**src/rtl/note_recorder.sv**
```systemverilog
// note_recorder: records hit note fields into a track buffer and plays them back to a sound player.
// Optional feature macro: NOTE_RECORDER_LOOP_EN (playback wraps to entry 0 instead of ending).
// Ports:
//   clk, rst                          clock, synchronous active-high reset
//   en                                block enable, low forces IDLE
//   rec_start, play_start, stop       control pulses
//   hit, octave_in, note_in, length_in  capture pulse and fields
//   note_done                         player finished the current note
//   play_req, octave_out, note_out, length_out  playback request and fields
//   track_len, busy, full, overflow, done       status
module note_recorder #(
   parameter int DEPTH  = 32,
   parameter int OCT_W  = 2,
   parameter int NOTE_W = 3,
   parameter int LEN_W  = 3
) (
   input  logic                       clk,
   input  logic                       rst,
   input  logic                       en,
   input  logic                       rec_start,
   input  logic                       play_start,
   input  logic                       stop,
   input  logic                       hit,
   input  logic [OCT_W-1:0]           octave_in,
   input  logic [NOTE_W-1:0]          note_in,
   input  logic [LEN_W-1:0]           length_in,
   input  logic                       note_done,
   output logic                       play_req,
   output logic [OCT_W-1:0]           octave_out,
   output logic [NOTE_W-1:0]          note_out,
   output logic [LEN_W-1:0]           length_out,
   output logic [$clog2(DEPTH):0]     track_len,
   output logic                       busy,
   output logic                       full,
   output logic                       overflow,
   output logic                       done
);
   localparam int AW = $clog2(DEPTH);
   localparam int LW = AW + 1;
   localparam int W  = OCT_W + NOTE_W + LEN_W;
   typedef enum logic [1:0] {IDLE, RECORD, PLAY, WAIT} state_t;
   state_t state, state_n;
   logic [W-1:0] mem [DEPTH];
   logic [W-1:0] rd_q, fields, fields_n;
   logic [AW-1:0] rd_idx, idx_n;
   logic [LW-1:0] len_n, nxt;
   logic ph, ph_n, ovf_n, req_n, done_n, wr;
   assign nxt = {1'b0, rd_idx} + LW'(1);
   assign octave_out = fields[W-1 -: OCT_W];
   assign note_out   = fields[LEN_W +: NOTE_W];
   assign length_out = fields[LEN_W-1:0];
   always_comb begin
      state_n  = state;
      len_n    = track_len;
      idx_n    = rd_idx;
      ph_n     = 1'b0;
      ovf_n    = overflow;
      req_n    = 1'b0;
      done_n   = 1'b0;
      fields_n = fields;
      wr       = 1'b0;
      if (!en) state_n = IDLE;
      else case (state)
         IDLE:
            if (rec_start) begin
               state_n = RECORD;
               len_n   = '0;
               ovf_n   = 1'b0;
            end else if (play_start) begin
               idx_n = '0;
               if (track_len == '0) done_n = 1'b1;
               else state_n = PLAY;
            end
         RECORD:
            if (stop) state_n = IDLE;
            else if (hit) begin
               if (track_len == LW'(DEPTH)) ovf_n = 1'b1;
               else begin
                  wr    = 1'b1;
                  len_n = track_len + LW'(1);
               end
            end
         // first PLAY cycle loads rd_q from the buffer, second presents it
         PLAY:
            if (stop) state_n = IDLE;
            else if (!ph) ph_n = 1'b1;
            else begin
               req_n    = 1'b1;
               fields_n = rd_q;
               state_n  = WAIT;
            end
         WAIT:
            if (stop) state_n = IDLE;
            else if (note_done) begin
               if (nxt < track_len) begin
                  idx_n   = rd_idx + AW'(1);
                  state_n = PLAY;
               end else begin
`ifdef NOTE_RECORDER_LOOP_EN
                  idx_n   = '0;
                  state_n = PLAY;
`else
                  idx_n   = rd_idx + AW'(1);
                  done_n  = 1'b1;
                  state_n = IDLE;
`endif
               end
            end
         default: state_n = IDLE;
      endcase
   end
   always_ff @(posedge clk) begin
      if (rst) begin
         state     <= IDLE;
         track_len <= '0;
         rd_idx    <= '0;
         ph        <= 1'b0;
         overflow  <= 1'b0;
         play_req  <= 1'b0;
         done      <= 1'b0;
         busy      <= 1'b0;
         full      <= 1'b0;
         fields    <= '0;
      end else begin
         state     <= state_n;
         track_len <= len_n;
         rd_idx    <= idx_n;
         ph        <= ph_n;
         overflow  <= ovf_n;
         play_req  <= req_n;
         done      <= done_n;
         busy      <= state_n != IDLE;
         full      <= len_n == LW'(DEPTH);
         fields    <= fields_n;
      end
   end
   always_ff @(posedge clk) begin
      if (wr) mem[track_len[AW-1:0]] <= {octave_in, note_in, length_in};
      rd_q <= mem[rd_idx];
   end
endmodule
```
**config.mk**
```make
export PLATFORM = ihp-sg13g2
export DESIGN_NAME = note_recorder
export DESIGN_NICKNAME = d
export VERILOG_FILES = /design/src/rtl/note_recorder.sv
export SDC_FILE = /design/constraint.sdc
export NUM_CORES = 1
export LEC_CHECK = 0
export ABC_AREA = 0
export BUFFER_PORTS_ARGS = -buffer_cell sg13g2_buf_2
export CORE_UTILIZATION = 55
export CTS_CLUSTER_SIZE = 8
export DETAILED_ROUTE_END_ITERATION = 16
export PLACE_DENSITY = 0.72
export SLEW_MARGIN = 40
export SYNTH_ARGS = -nofsm -noshare
export SYNTH_HDL_FRONTEND = slang
export SYNTH_SLANG_ARGS = --single-unit
```
**constraint.sdc**
```tcl
create_clock -name clk -period 2 [get_ports clk]
set_input_delay 0 -clock clk [delete_from_list [all_inputs] [get_ports clk]]
set_output_delay 0 -clock clk [all_outputs]
set_load 0.03 [all_outputs]
```
# Word-level counts from Yosys, hierarchy flattened
# Memories as Yosys holds them, arrays and structs flattened. A register that Yosys moved wholly into a read port is not among the register bits.
# Index checks and enable logic that the tools add are counted.
# classes
n_bitwise	3
addsub	3
eq_ne	13
n_mux	43
reduce_logical	10
magnitude_cmp	1
# ops
operator	n
6-bit 2-to-1 mux	5
2-bit 2-to-1 mux	10
5-bit 2-to-1 mux	4
1-bit 2-to-1 mux	19
2-bit inequality test, second input constant	8
6-bit == test, second input constant	2
6-bit case mux with 2 select lines	1
6-bit AND reduction	2
5-bit case mux with 2 select lines	1
2-bit case mux with 4 select lines	1
5-bit by 1-bit adder with 6-bit output, second input constant	1
6-bit by 1-bit adder with 6-bit output, second input constant	1
6-bit logical NOT	1
6-bit less-than comparator	1
2-bit nonzero test	3
5-bit by 1-bit adder with 5-bit output, second input constant	1
2-bit == test, second input constant	2
1-bit case mux with 2 select lines	2
4-bit AND reduction	1
4-bit OR reduction	1
1-bit NOT	3
2-bit by 1-bit == test with 1-bit output, second input constant	1
2-bit logical NOT	1
2-bit OR reduction	1
# totals
register_bits	27
in_bits	16
ram_bits	256
out_inout_bits	19
memories	1
elab_cells	84
# memory_table
name	depth	width	read_ports	rd_ports_with_merged_regs	write_ports	line_no	text
mem	32	8	1	1	1	43	logic [W-1:0] mem [DEPTH];

# Logic depth before layout (Yosys ltp)
# Gate-level depths: netlist (run 1).
# depth
ltp_word	8
depth_mapped	10
mapped_depth_nobuf	6

# Worst setup path before layout (run 1)
# OpenSTA, ideal clock, no wires.
# synth_timing
kind	reg-to-reg
from	reg track_len[0]
to	reg full
period_less_slack_ns	1.388
arrival_time_ns	1.268
t_required_ns	1.880
setup_slack_ns	0.612
stages_incl_launch_ff	10
n_path_buf	3
setup_ns	0.120
path_cell_list	dfrbpq_1 buf_8 nand2_2 nor2_1 and4_1 buf_2 nand2_1 buf_4 a221oi_1 and4_1
# synth_via
elab_chain_cells	7
word_cells_on_any_way	9
cone_classes	1 x add/sub; 2 x eq/ne; 6 x mux
# synth_lines
element	line_no	text
start: declaration	32	output logic [$clog2(DEPTH):0] track_len,
start signal: assignment	126	track_len <= len_n;
6-bit by 1-bit adder with 6-bit output or 6-bit == test (tied branches)	80, 77	
6-bit 2-to-1 mux	77	if (track_len == LW'(DEPTH)) ovf_n = 1'b1;
6-bit 2-to-1 mux	76	else if (hit) begin
6-bit 2-to-1 mux	75	if (stop) state_n = IDLE;
6-bit case mux with 2 select lines	63	else case (state)
6-bit 2-to-1 mux (*)	62	if (!en) state_n = IDLE;
6-bit == test (*)	133	full <= len_n == LW'(DEPTH);
end signal: assignment	133	
end: declaration	34	output logic full,
# Every way passes the cells marked *; elsewhere a longest branch is shown, timed or not.
# A chain may end at the register's enable or synchronous reset.

# Final worst setup path (run 1)
# layout_timing
from	reg state[0]
to	mem mem[29][2] in the netlist's numbering
# layout_via
elab_chain_cells	5
# layout_lines
element	line_no	text
start: declaration	42	state_t state, state_n;
start signal: assignment	125	state <= state_n;
2-bit by 1-bit == test with 1-bit output	63	
1-bit 2-to-1 mux	63	
1-bit 2-to-1 mux	62	
1-bit 2-to-1 mux	138	if (wr) mem[track_len[AW-1:0]] <= {octave_in, note_in, length_in};
1-bit 2-to-1 mux (not written as such)	138	
end: declaration	43	
# Every way passes these cells.

==> results.md, run 1 <==
* Cell chain of the critical path: nand3b_1 > or2_1 > nor3_2 > nand2_2 > nor2_2 > mux2_1
* DRC violations left at 0
* MaxCap Viol Count at 0
* Final worst clock skew at roughly 0.0061 ns
* Number of gates resized after cts at 0
* Die Area at about 62000 um2
* Detailed Routing Iterations Pass 1 at 4
* Metal3 WL at roughly 20 mm
* Min cycle time layout at 1.73 ns
* Worst-Margin Slew at 0.404 ns
* R2R depth at 6
* Port bufs at 34
* FILL cells at ~2000
* Reg-to-reg slack, setup at between 0.2 and 0.3 ns
* DR vias/cell at approximately 6
* DRT Metal2 WL at approximately 22 mm
* Leak pwr at roughly 1200 nW
* Netlist cell types at 33
* Area delta synth->final at 18.0%
* Top-Level Pins at 35
* Final hold vios at 0
* Congestion Overflow GR at 0
* Hold Startpoint: play_start
* Rows at 56
* Share of cells above drive strength 1 at about 8%
* DRT antenna net count at 0
* 1st-iter DRT viols at approximately 450
* CTS buffer count at 46
* NumNets Final at between 1000 and 1500
* CTS Sinks at around 290
* Setup total negative slack at 0 ns
* Die W at around 250 um
* Total power draw at around 13 mW
* CP max stage delay at about 0.27 ns
* Yosys warning count at 1
* Core box area at ~45000 um2
* Root Driver: buf_8
* FMAX at slightly below 600 MHz
* Worst hold stages at 5
* Clock transition at the registers of the reported paths at roughly 0.030 ns
* PD cells at ~450 nW/um2
* Wirelength, routed at approximately 43 mm
* Crit. End Element: flip-flop
* Seq/Total Area, Yosys at a little under three fifths
* Max-fanout violation count at 0
* Post-Syn Instances at 970
* Clock tree buffer depth at 3
* # Taps at 0
* Final clock period utilization by the worst path at between 80% and 90%
* Placer congestion estimate at 0.458
* Initial antenna violation count at 0
* CP top delay family: simple AND/OR/NAND/NOR gates
* Max-slew headroom at about 84%
* Post-CTS Setup Inserts at 0
* H-tree depth at 3
* Vias at about 8100
* Critical path buffer and inverter count at 0
* CP max FO at 8
* Post-Syn Area per Cell at 25.9 um2
* Startpoint types: flip-flop
* Wire length on Metal4 at between 1 and 1.5 mm
* Status: completed
* Overall global routing resource usage at 9.25%
* DR WL/cell at roughly 32 um
* Critical Path Slowest Stage Cell: nor3_2
* Critical path data arrival time at 1.91 ns
* Setup violations, final at 0
* Synth Cell Area at ~25000 um2
* Vias in the first global route at about 9000
* CTS tree: built
* Seq cells post-synth at just under 300
* Unrepaired setup endpoints after global routing: false
* Diode count at 0
* First-pass GRT wire length at around 66 mm
* RR Endpoint: mem[29][2]
* Critical register-to-register path startpoint: state[0]
* Die Y at roughly 250 um
* Worst Path Required at between 2 and 2.5 ns
* HPWL after DPL at ~31 mm
* Starting Density at roughly 56%
* Count of pins over their slew limit at 0
* Largest net degree at the start of global routing at 9
* Hold Path Class: in -> reg
* Critical path class: reg -> reg
* Min-Delay Endpoint: done
* Peak VDD IR at about 6000 uV
* Hold bufs inserted after CTS at 14
* Clk Latency, worst-skew pair at about 0.30 ns
metrics by stage:
stage / hold WS, ns / util (%) / std cells / worst slack (ns) / area [um2]
floorplan: 0.149 / - / 1260 / 0.612 / 27200
global placement: 0.163 / 60.6 / 1292 / 0.332 / 27400
detailed placement: 0.171 / 60.6 / 1292 / 0.271 / 27400
CTS: 0.000482 / 65.7 / 1356 / 0.253 / 29700
global route: 0.0227 / 65.7 / 1356 / 0.117 / 29700
finish: 0.0346 / 65.7 / 1356 / 0.268 / 29700
cell type report:
| class | instances | area [um2] | share of cell area [%] |
|---|---|---|---|
| Clock buffer | 50 | 2070 | 6.99 |
| Inverter | 7 | 38.1 | 0.128 |
| Multi-Input combinational cell | 559 | 9790 | 33.0 |
| Sequential cell | 291 | 14300 | 48.1 |
| Tie cell | 291 | 2110 | 7.12 |
| Timing Repair Buffer | 158 | 1390 | 4.68 |
power by group:
| part | internal, mW | switching, mW |
|---|---|---|
| clock network | 3.30 | 1.69 |
| registers | 7.98 | 0.0200 |
| logic | 0.121 | 0.199 |
placed cells by master, fill, tap and decap left out, types with 2 or more instances in the layout:
cell	instances
dfrbpq_1	291
nor4_1	3
o21ai_1	11
nand2_2	2
and4_1	3
a22oi_1	8
mux4_1	72
nand4_1	7
nor3_1	5
nand2_1	40
nor2_1	37
buf_1	95
inv_1	7
nand2b_1	15
mux2_1	287
nor3_2	3
tiehi	291
nor2b_1	2
buf_16	41
a21o_1	6
or2_1	7
nand3_1	9
and2_1	8
and3_1	2
a221oi_1	2
a21oi_1	18
buf_8	10
buf_4	2
buf_2	46
nor2_2	4
dlygate4sd3_1	14
nand3b_1	5
how the worst max path moves through the flow:
stage	startpoint	end	slack, ns	cells after the start
after floorplan	track_len[0]	full	0.61	9
after global placement	state[0]	mem[4][6]	0.33	6
after detailed placement	state[0]	mem[29][2]	0.27	6
after CTS	state[0]	mem[4][0]	0.25	6
after global routing	state[0]	mem[4][0]	0.12	6
final	state[0]	mem[29][2]	0.27	6
layer usage:
metal / share of wire [%] / global-route usage [%] / vias to the layer above
Metal5: 0.20 / 0 / -
Metal4: 2.5 / 0.0211 / 5
Metal3: 48 / 16.0 / 126
Metal2: 50 / 21.5 / 3731
Metal1: - / - / 4286
tightest hold or removal path, stage by stage:
cell	delay, ns
buf_2	0.06
inv_1	0.03
nor4_1	0.06
nand4_1	0.07
a221oi_1	0.08
flip-flops by register name, summed over array words and instances, names as in the netlist:
name	count
mem	256
fields	8
rd_q	8
track_len	6
rd_idx	5
state	2
busy	1
done	1
full	1
overflow	1
ph	1
play_req	1
cell usage after synthesis:
library cell  instances  area share, %
nand2_2               2          0.087
xnor2_1               1          0.058
a21oi_1              18           0.65
tiehi                 1          0.029
nor3_1                5           0.18
mux4_1               72             11
a221oi_1              2           0.12
nand3_1               9           0.32
nor2_1               37            1.1
mux2_1              287             21
buf_8                 6           0.56
buf_1                77            2.2
o21ai_1              11           0.40
nand4_1               7           0.30
nor2_2                4           0.17
or4_1                 1          0.058
dfrbpq_1            291             57
and2_1                8           0.29
or2_1                 7           0.25
nand2_1              40            1.2
buf_2                16           0.58
nor4_1                3           0.13
inv_1                 7           0.15
nor3_2                3           0.19
and3_1                2           0.10
nand2b_1             15           0.54
nand3b_1              5           0.25
buf_4                13           0.75
and4_1                3           0.17
a21o_1                6           0.30
a22oi_1               8           0.35
nor4_2                1          0.087
nor2b_1               2          0.072
cells by family after synthesis:
kind of cell | Yosys count | share of synthesized area [%]
compound gates | 45 | 1.81
xor+xnor | 1 | 0.0578
buf+inv | 119 | 4.27
flops | 291 | 56.7
mux | 359 | 31.6
other cells | 1 | 0.0289
simple gates | 154 | 5.45
(Power assumes the default switching activity.)
==> run 2, diff against run 1 <==
--- a/config.mk
+++ b/config.mk
@@ -10,7 +10,8 @@
 export CORE_UTILIZATION = 55
 export CTS_CLUSTER_SIZE = 8
 export DETAILED_ROUTE_END_ITERATION = 16
-export PLACE_DENSITY = 0.72
+export PLACE_DENSITY = 0.71
+export SKIP_CTS_REPAIR_TIMING = 1
 export SLEW_MARGIN = 40
 export SYNTH_ARGS = -nofsm -noshare
 export SYNTH_HDL_FRONTEND = slang
==> results.md, run 2 (synthesis results as in run 1) <==
* Cell chain of the critical path: nand3b_1 > or2_1 > nor4_2 > nand3_1 > buf_1 > mux2_1 (was nand3b_1 > or2_1 > nor3_2 > nand2_2 > nor2_2 > mux2_1)
* Largest net degree at the start of global routing at 9 (unchanged)
* Critical path class: reg -> reg (unchanged)
* Core box area at 45100 um2 (unchanged)
* Clock transition at the registers of the reported paths at 0.03 ns (about the same)
* Metal3 WL at 20.6 mm (about the same)
* Critical path data arrival time at 1.91 ns (about the same)
* Count of pins over their slew limit at 0 (unchanged)
* Worst-Margin Slew at 0.423 ns (was 0.404 ns)
* CTS tree: built (unchanged)
* Max-fanout violation count at 0 (unchanged)
* Setup violations, final at 0 (unchanged)
* Congestion Overflow GR at 0 (unchanged)
* 1st-iter DRT viols at 437 (was 454)
* Min cycle time layout at 1.72 ns (was 1.73 ns)
* # Taps at 0 (unchanged)
* Rows at 56 (unchanged)
* Diode count at 0 (unchanged)
* DR vias/cell at 5.99 (was 6.01)
* Startpoint types: flip-flop (unchanged)
* Final core occ at 65.6% (was 65.7%)
* Vias at 8099 (was 8148)
* Clock tree buffer depth at 3 (unchanged)
* DRT antenna net count at 0 (unchanged)
* Wirelength, routed at 43.1 mm (was 43.3 mm)
* First-pass GRT wire length at 65.2 mm (was 65.6 mm)
* Peak VDD IR at 4380 uV (was 5990 uV)
* Top-Level Pins at 35 (unchanged)
* Final Non-Filler Cells at 1351 (was 1356)
* PD cells at 450 nW/um2 (was 449 nW/um2)
* Area delta synth->final at 17.8% (was 18.0%)
* Placed Cells at 1288 (was 1292)
* Unrepaired setup endpoints after global routing: false (unchanged)
* Total power draw at 13.3 mW (about the same)
* Hold Path Class: in -> reg (unchanged)
* CP max FO at 8 (unchanged)
* Die W at 249 um (unchanged)
* Final hold vios at 0 (unchanged)
* Overall global routing resource usage at 9.23% (was 9.25%)
* CTS buffer count at 46 (unchanged)
* Status: completed (unchanged)
* Final worst clock skew at 0.00805 ns (was 0.00613 ns)
* Root Driver: buf_8 (unchanged)
* FILL cells at 2004 (was 1973)
* Setup total negative slack at 0 ns (unchanged)
* Die Area at 61900 um2 (unchanged)
* Starting Density at 55.7% (unchanged)
* DR WL/cell at 31.9 um (about the same)
* HPWL after DPL at 31.8 mm (was 31.5 mm)
* Final clock period utilization by the worst path at 86.1% (was 86.6%)
* Port bufs at 34 (unchanged)
* Detailed Routing Iterations Pass 1 at 5 (was 4)
* Max-slew headroom at 83.1% (was 83.9%)
* CTS Sinks at 291 (unchanged)
* Vias in the first global route at 8849 (was 8960)
* Max FFs per register at 256 (unchanged)
* NumNets Final at 1365 (was 1370)
* Critical Path Slowest Stage Cell: nor4_2 (was nor3_2)
* DRT Metal2 WL at 21.9 mm (was 21.6 mm)
* DRC violations left at 0 (unchanged)
* Initial antenna violation count at 0 (unchanged)
* MaxCap Viol Count at 0 (unchanged)
* Clk Latency, worst-skew pair at 0.31 ns (was 0.30 ns)
* CP max stage delay at 0.27 ns (about the same)
* Min Hold Slack at 0.0221 ns (was 0.0346 ns)
* Leak pwr at 1160 nW (was 1170 nW)
* Commonest non-fill, non-tap cells in the layout: 291 x dfrbpq_1, 291 x tiehi, 287 x mux2_1 (unchanged)
* H-tree depth at 3 (unchanged)
* Worst Path Required at 2.18 ns (about the same)
* FMAX at 581 MHz (was 578 MHz)
* Crit. End Element: flip-flop (unchanged)
* Wire length on Metal4 at 559 um (was 1.07 mm)
* Die Y at 249 um (unchanged)
* Placer congestion estimate at 0.470 (was 0.458)
* Share of cells above drive strength 1 at 7.92% (was 8.04%)
run 2: critical path, delay by kind of cell (launching register included):
family	cells	cell delay, ns
and+or+nand+nor	4	0.92
buffers and inverters	1	0.23
DFF	1	0.25
muxes	1	0.19
run 2: final timing paths:
path	start	end	slack [ns]	cells past startpoint
worst max register to register	state[0]	mem[4][3]	0.28	6
worst min register to register	rd_q[7]	fields[7]	0.28	2
worst min-delay path	play_start	done	0.02	5
worst max-delay path	state[0]	mem[4][3]	0.28	6
run 2: where the power goes:
part           internal (mW)  total (mW)  switching (mW)
combinational          0.119       0.319           0.200
clock                   3.30        5.00            1.70
sequential              7.98        7.99          0.0184
run 2: per-stage QoR:
stage          setup slack [ns]  instance area [um2]
2_1_floorplan             0.612                27200
3_3_place_gp              0.375                27300
3_5_place_dp              0.330                27300
4_1_cts                   0.310                29400
5_1_grt                   0.161                29600
6_report                  0.278                29600
run 2: layer usage:
metal | global-route usage (%) | share of wire, % | up-vias
Metal1 | - | - | 4278
Metal2 | 21.5 | 51 | 3721
Metal3 | 15.9 | 48 | 97
Metal4 | 0 | 1.3 | 3
Metal5 | 0 | 0.084 | -
run 2: cell type report:
type	instances	area [um2]	share of cell area [%]
clock buffer	50	2070	7.00
inverter	7	38.1	0.129
timing repair buffer	153	1340	4.52
multi-input combinational	559	9790	33.1
sequential	291	14300	48.2
tie	291	2110	7.13
==> run 3, diff against run 2 <==
--- a/config.mk
+++ b/config.mk
@@ -8,9 +8,10 @@
 export ABC_AREA = 0
 export BUFFER_PORTS_ARGS = -buffer_cell sg13g2_buf_2
 export CORE_UTILIZATION = 55
+export CTS_CLUSTER_DIAMETER = 50
 export CTS_CLUSTER_SIZE = 8
 export DETAILED_ROUTE_END_ITERATION = 16
-export PLACE_DENSITY = 0.71
+export PLACE_DENSITY = 0.75
 export SKIP_CTS_REPAIR_TIMING = 1
 export SLEW_MARGIN = 40
 export SYNTH_ARGS = -nofsm -noshare
==> results.md, run 3 (synthesis results as in run 1) <==
* Status: completed (unchanged)
* Unrepaired setup endpoints after global routing: false (unchanged)
* Port bufs at 34 (unchanged)
* Final clock period utilization by the worst path at 87.2% (was 86.1%)
* CP max stage delay at 0.29 ns (was 0.27 ns)
* First-pass GRT wire length at 66.3 mm (was 65.2 mm)
* PD cells at 476 nW/um2 (was 450 nW/um2)
* Leak pwr at 1150 nW (was 1160 nW)
* Commonest non-fill, non-tap cells in the layout: 291 x dfrbpq_1, 291 x tiehi, 287 x mux2_1 (unchanged)
* Die Area at 61900 um2 (unchanged)
* Switching Fraction at 14.8% (was 14.4%)
* CP top delay family: simple AND/OR/NAND/NOR gates (unchanged)
* Die Y at 249 um (unchanged)
* Diode count at 0 (unchanged)
* Clock transition at the registers of the reported paths at 0.03 ns (about the same)
* Final hold vios at 0 (unchanged)
* Critical path buffer and inverter count at 0 (was 1)
* FMAX at 574 MHz (was 581 MHz)
* MaxCap Viol Count at 0 (unchanged)
* CTS tree: built (unchanged)
* Sequential Power Share at 55.4% (was 60.1%)
* # Taps at 0 (unchanged)
* Clock tree buffer depth at 3 (unchanged)
* 1st-iter DRT viols at 322 (was 437)
* DR vias/cell at 5.96 (was 5.99)
* Crit. End Element: flip-flop (unchanged)
* CTS buffer count at 52 (was 46)
* Wirelength, routed at 43.1 mm (about the same)
* Cell chain of the critical path: nand3b_1 > or2_1 > nor3_2 > nand2_2 > nor2_2 > mux2_1 (was nand3b_1 > or2_1 > nor4_2 > nand3_1 > buf_1 > mux2_1)
* Critical Path Slowest Stage Cell: nor2_2 (was nor4_2)
* Share of cells above drive strength 1 at 9.75% (was 7.92%)
* Root Driver: buf_8 (unchanged)
* Starting Density at 55.7% (unchanged)
* Vias in the first global route at 9133 (was 8849)
* Worst-Margin Slew at 0.409 ns (was 0.423 ns)
* Peak VDD IR at 6570 uV (was 4380 uV)
* Setup total negative slack at 0 ns (unchanged)
* Initial antenna violation count at 0 (unchanged)
* Hold Path Class: in -> reg (unchanged)
* Min cycle time layout at 1.74 ns (was 1.72 ns)
* Clk pwr share at 42.3% (was 37.6%)
* CP max FO at 8 (unchanged)
* Vias at 8246 (was 8099)
* Metal3 WL at 20.2 mm (was 20.6 mm)
* Max-fanout violation count at 0 (unchanged)
* Placer congestion estimate at 0.477 (was 0.470)
* DRT Metal2 WL at 22.1 mm (was 21.9 mm)
* Overall global routing resource usage at 9.30% (was 9.23%)
* Critical path data arrival time at 1.94 ns (was 1.91 ns)
* Rows at 56 (unchanged)
* CTS Sinks at 291 (unchanged)
* Wire length on Metal4 at 777 um (was 559 um)
* H-tree depth at 3 (unchanged)
* Top-Level Pins at 35 (unchanged)
* DR WL/cell at 31.1 um (was 31.9 um)
* Max-slew headroom at 83.7% (was 83.1%)
* Core box area at 45100 um2 (unchanged)
* Clk Latency, worst-skew pair at 0.32 ns (was 0.31 ns)
* HPWL after DPL at 31.6 mm (was 31.8 mm)
* DRC violations left at 0 (unchanged)
* Max FFs per register at 256 (unchanged)
* Largest net degree at the start of global routing at 9 (unchanged)
* Startpoint types: flip-flop (unchanged)
* Worst Path Required at 2.20 ns (was 2.18 ns)
* Area delta synth->final at 20.5% (was 17.8%)
* Comb pwr share at 2.2% (was 2.4%)
* Detailed Routing Iterations Pass 1 at 5 (unchanged)
* Setup violations, final at 0 (unchanged)
* Pre-CTS setup slack at 0.322 ns (was 0.330 ns)
* Critical path class: reg -> reg (unchanged)
* Post-route setup slack at 0.257 ns (was 0.278 ns)
* P_int at 12.3 mW (was 11.4 mW)
* Psw at 2.13 mW (was 1.92 mW)
* Congestion Overflow GR at 0 (unchanged)
* Final worst clock skew at 0.0108 ns (was 0.00805 ns)
* NumNets Final at 1375 (was 1365)
* Top Metal Used: Metal5 (unchanged)
* Die W at 249 um (unchanged)
* DRT antenna net count at 0 (unchanged)
* Count of pins over their slew limit at 0 (unchanged)
-- run 3: cell count changes in the layout (fill, tap and decap cells not counted) --
cell | previous run | this run
inv_1 | 7 | 12
buf_16 | 41 | 51
inv_2 | 0 | 10
buf_2 | 44 | 49
buf_8 | 10 | 13
-- run 3: worst register-to-register path: stages, from the launching register on --
cell and delay, ns:
dfrbpq_1 0.24, nand3b_1 0.25, or2_1 0.23, nor3_2 0.24, nand2_2 0.12, nor2_2 0.29, mux2_1 0.24
-- run 3: final timing paths --
path	from	to	slack [ns]	depth (start not counted)
max	state[1]	mem[21][7]	0.26	6
max reg2reg	state[1]	mem[21][7]	0.26	6
min	play_start	done	0.01	5
min reg2reg	rd_q[7]	fields[7]	0.28	2
-- run 3: power by group through the flow --
stage | logic [mW] | registers, mW | clock network, mW
3_3_place_gp | 0.289 | 8.06 | 0
2_1_floorplan | 0.208 | 8.05 | 0
4_1_cts | 0.293 | 7.99 | 6.14
6_report | 0.320 | 7.99 | 6.11
5_1_grt | 0.351 | 8.00 | 6.35
3_5_place_dp | 0.292 | 8.06 | 0
-- run 3: layout make-up --
type | count | area [um2]
sequential | 291 | 14300
inverter | 7 | 38.1
multi-input combinational | 559 | 9790
tie | 291 | 2110
clock buffer | 64 | 2620
clock inverter | 15 | 99.8
timing repair buffer | 157 | 1360
fill | 1921 | 14800
-- run 3: layer usage --
metal,GRT usage (%),up-vias
Metal1,-,4325
Metal2,21.7,3806
Metal3,15.8,113
Metal4,0.211,2
Metal5,0,-
-- run 3: per-stage QoR --
stage	cells	util (%)	instance area, um2	power (mW)	hold slack, ns
after floorplan	1260	-	27200	8.26	0.149
after global placement	1292	60.6	27300	8.35	0.167
after detailed placement	1292	60.6	27300	8.35	0.175
after CTS	1371	66.6	30100	14.4	-0.174
after global routing	1384	67.1	30300	14.7	0.000646
final	1384	67.1	30300	14.4	0.0140
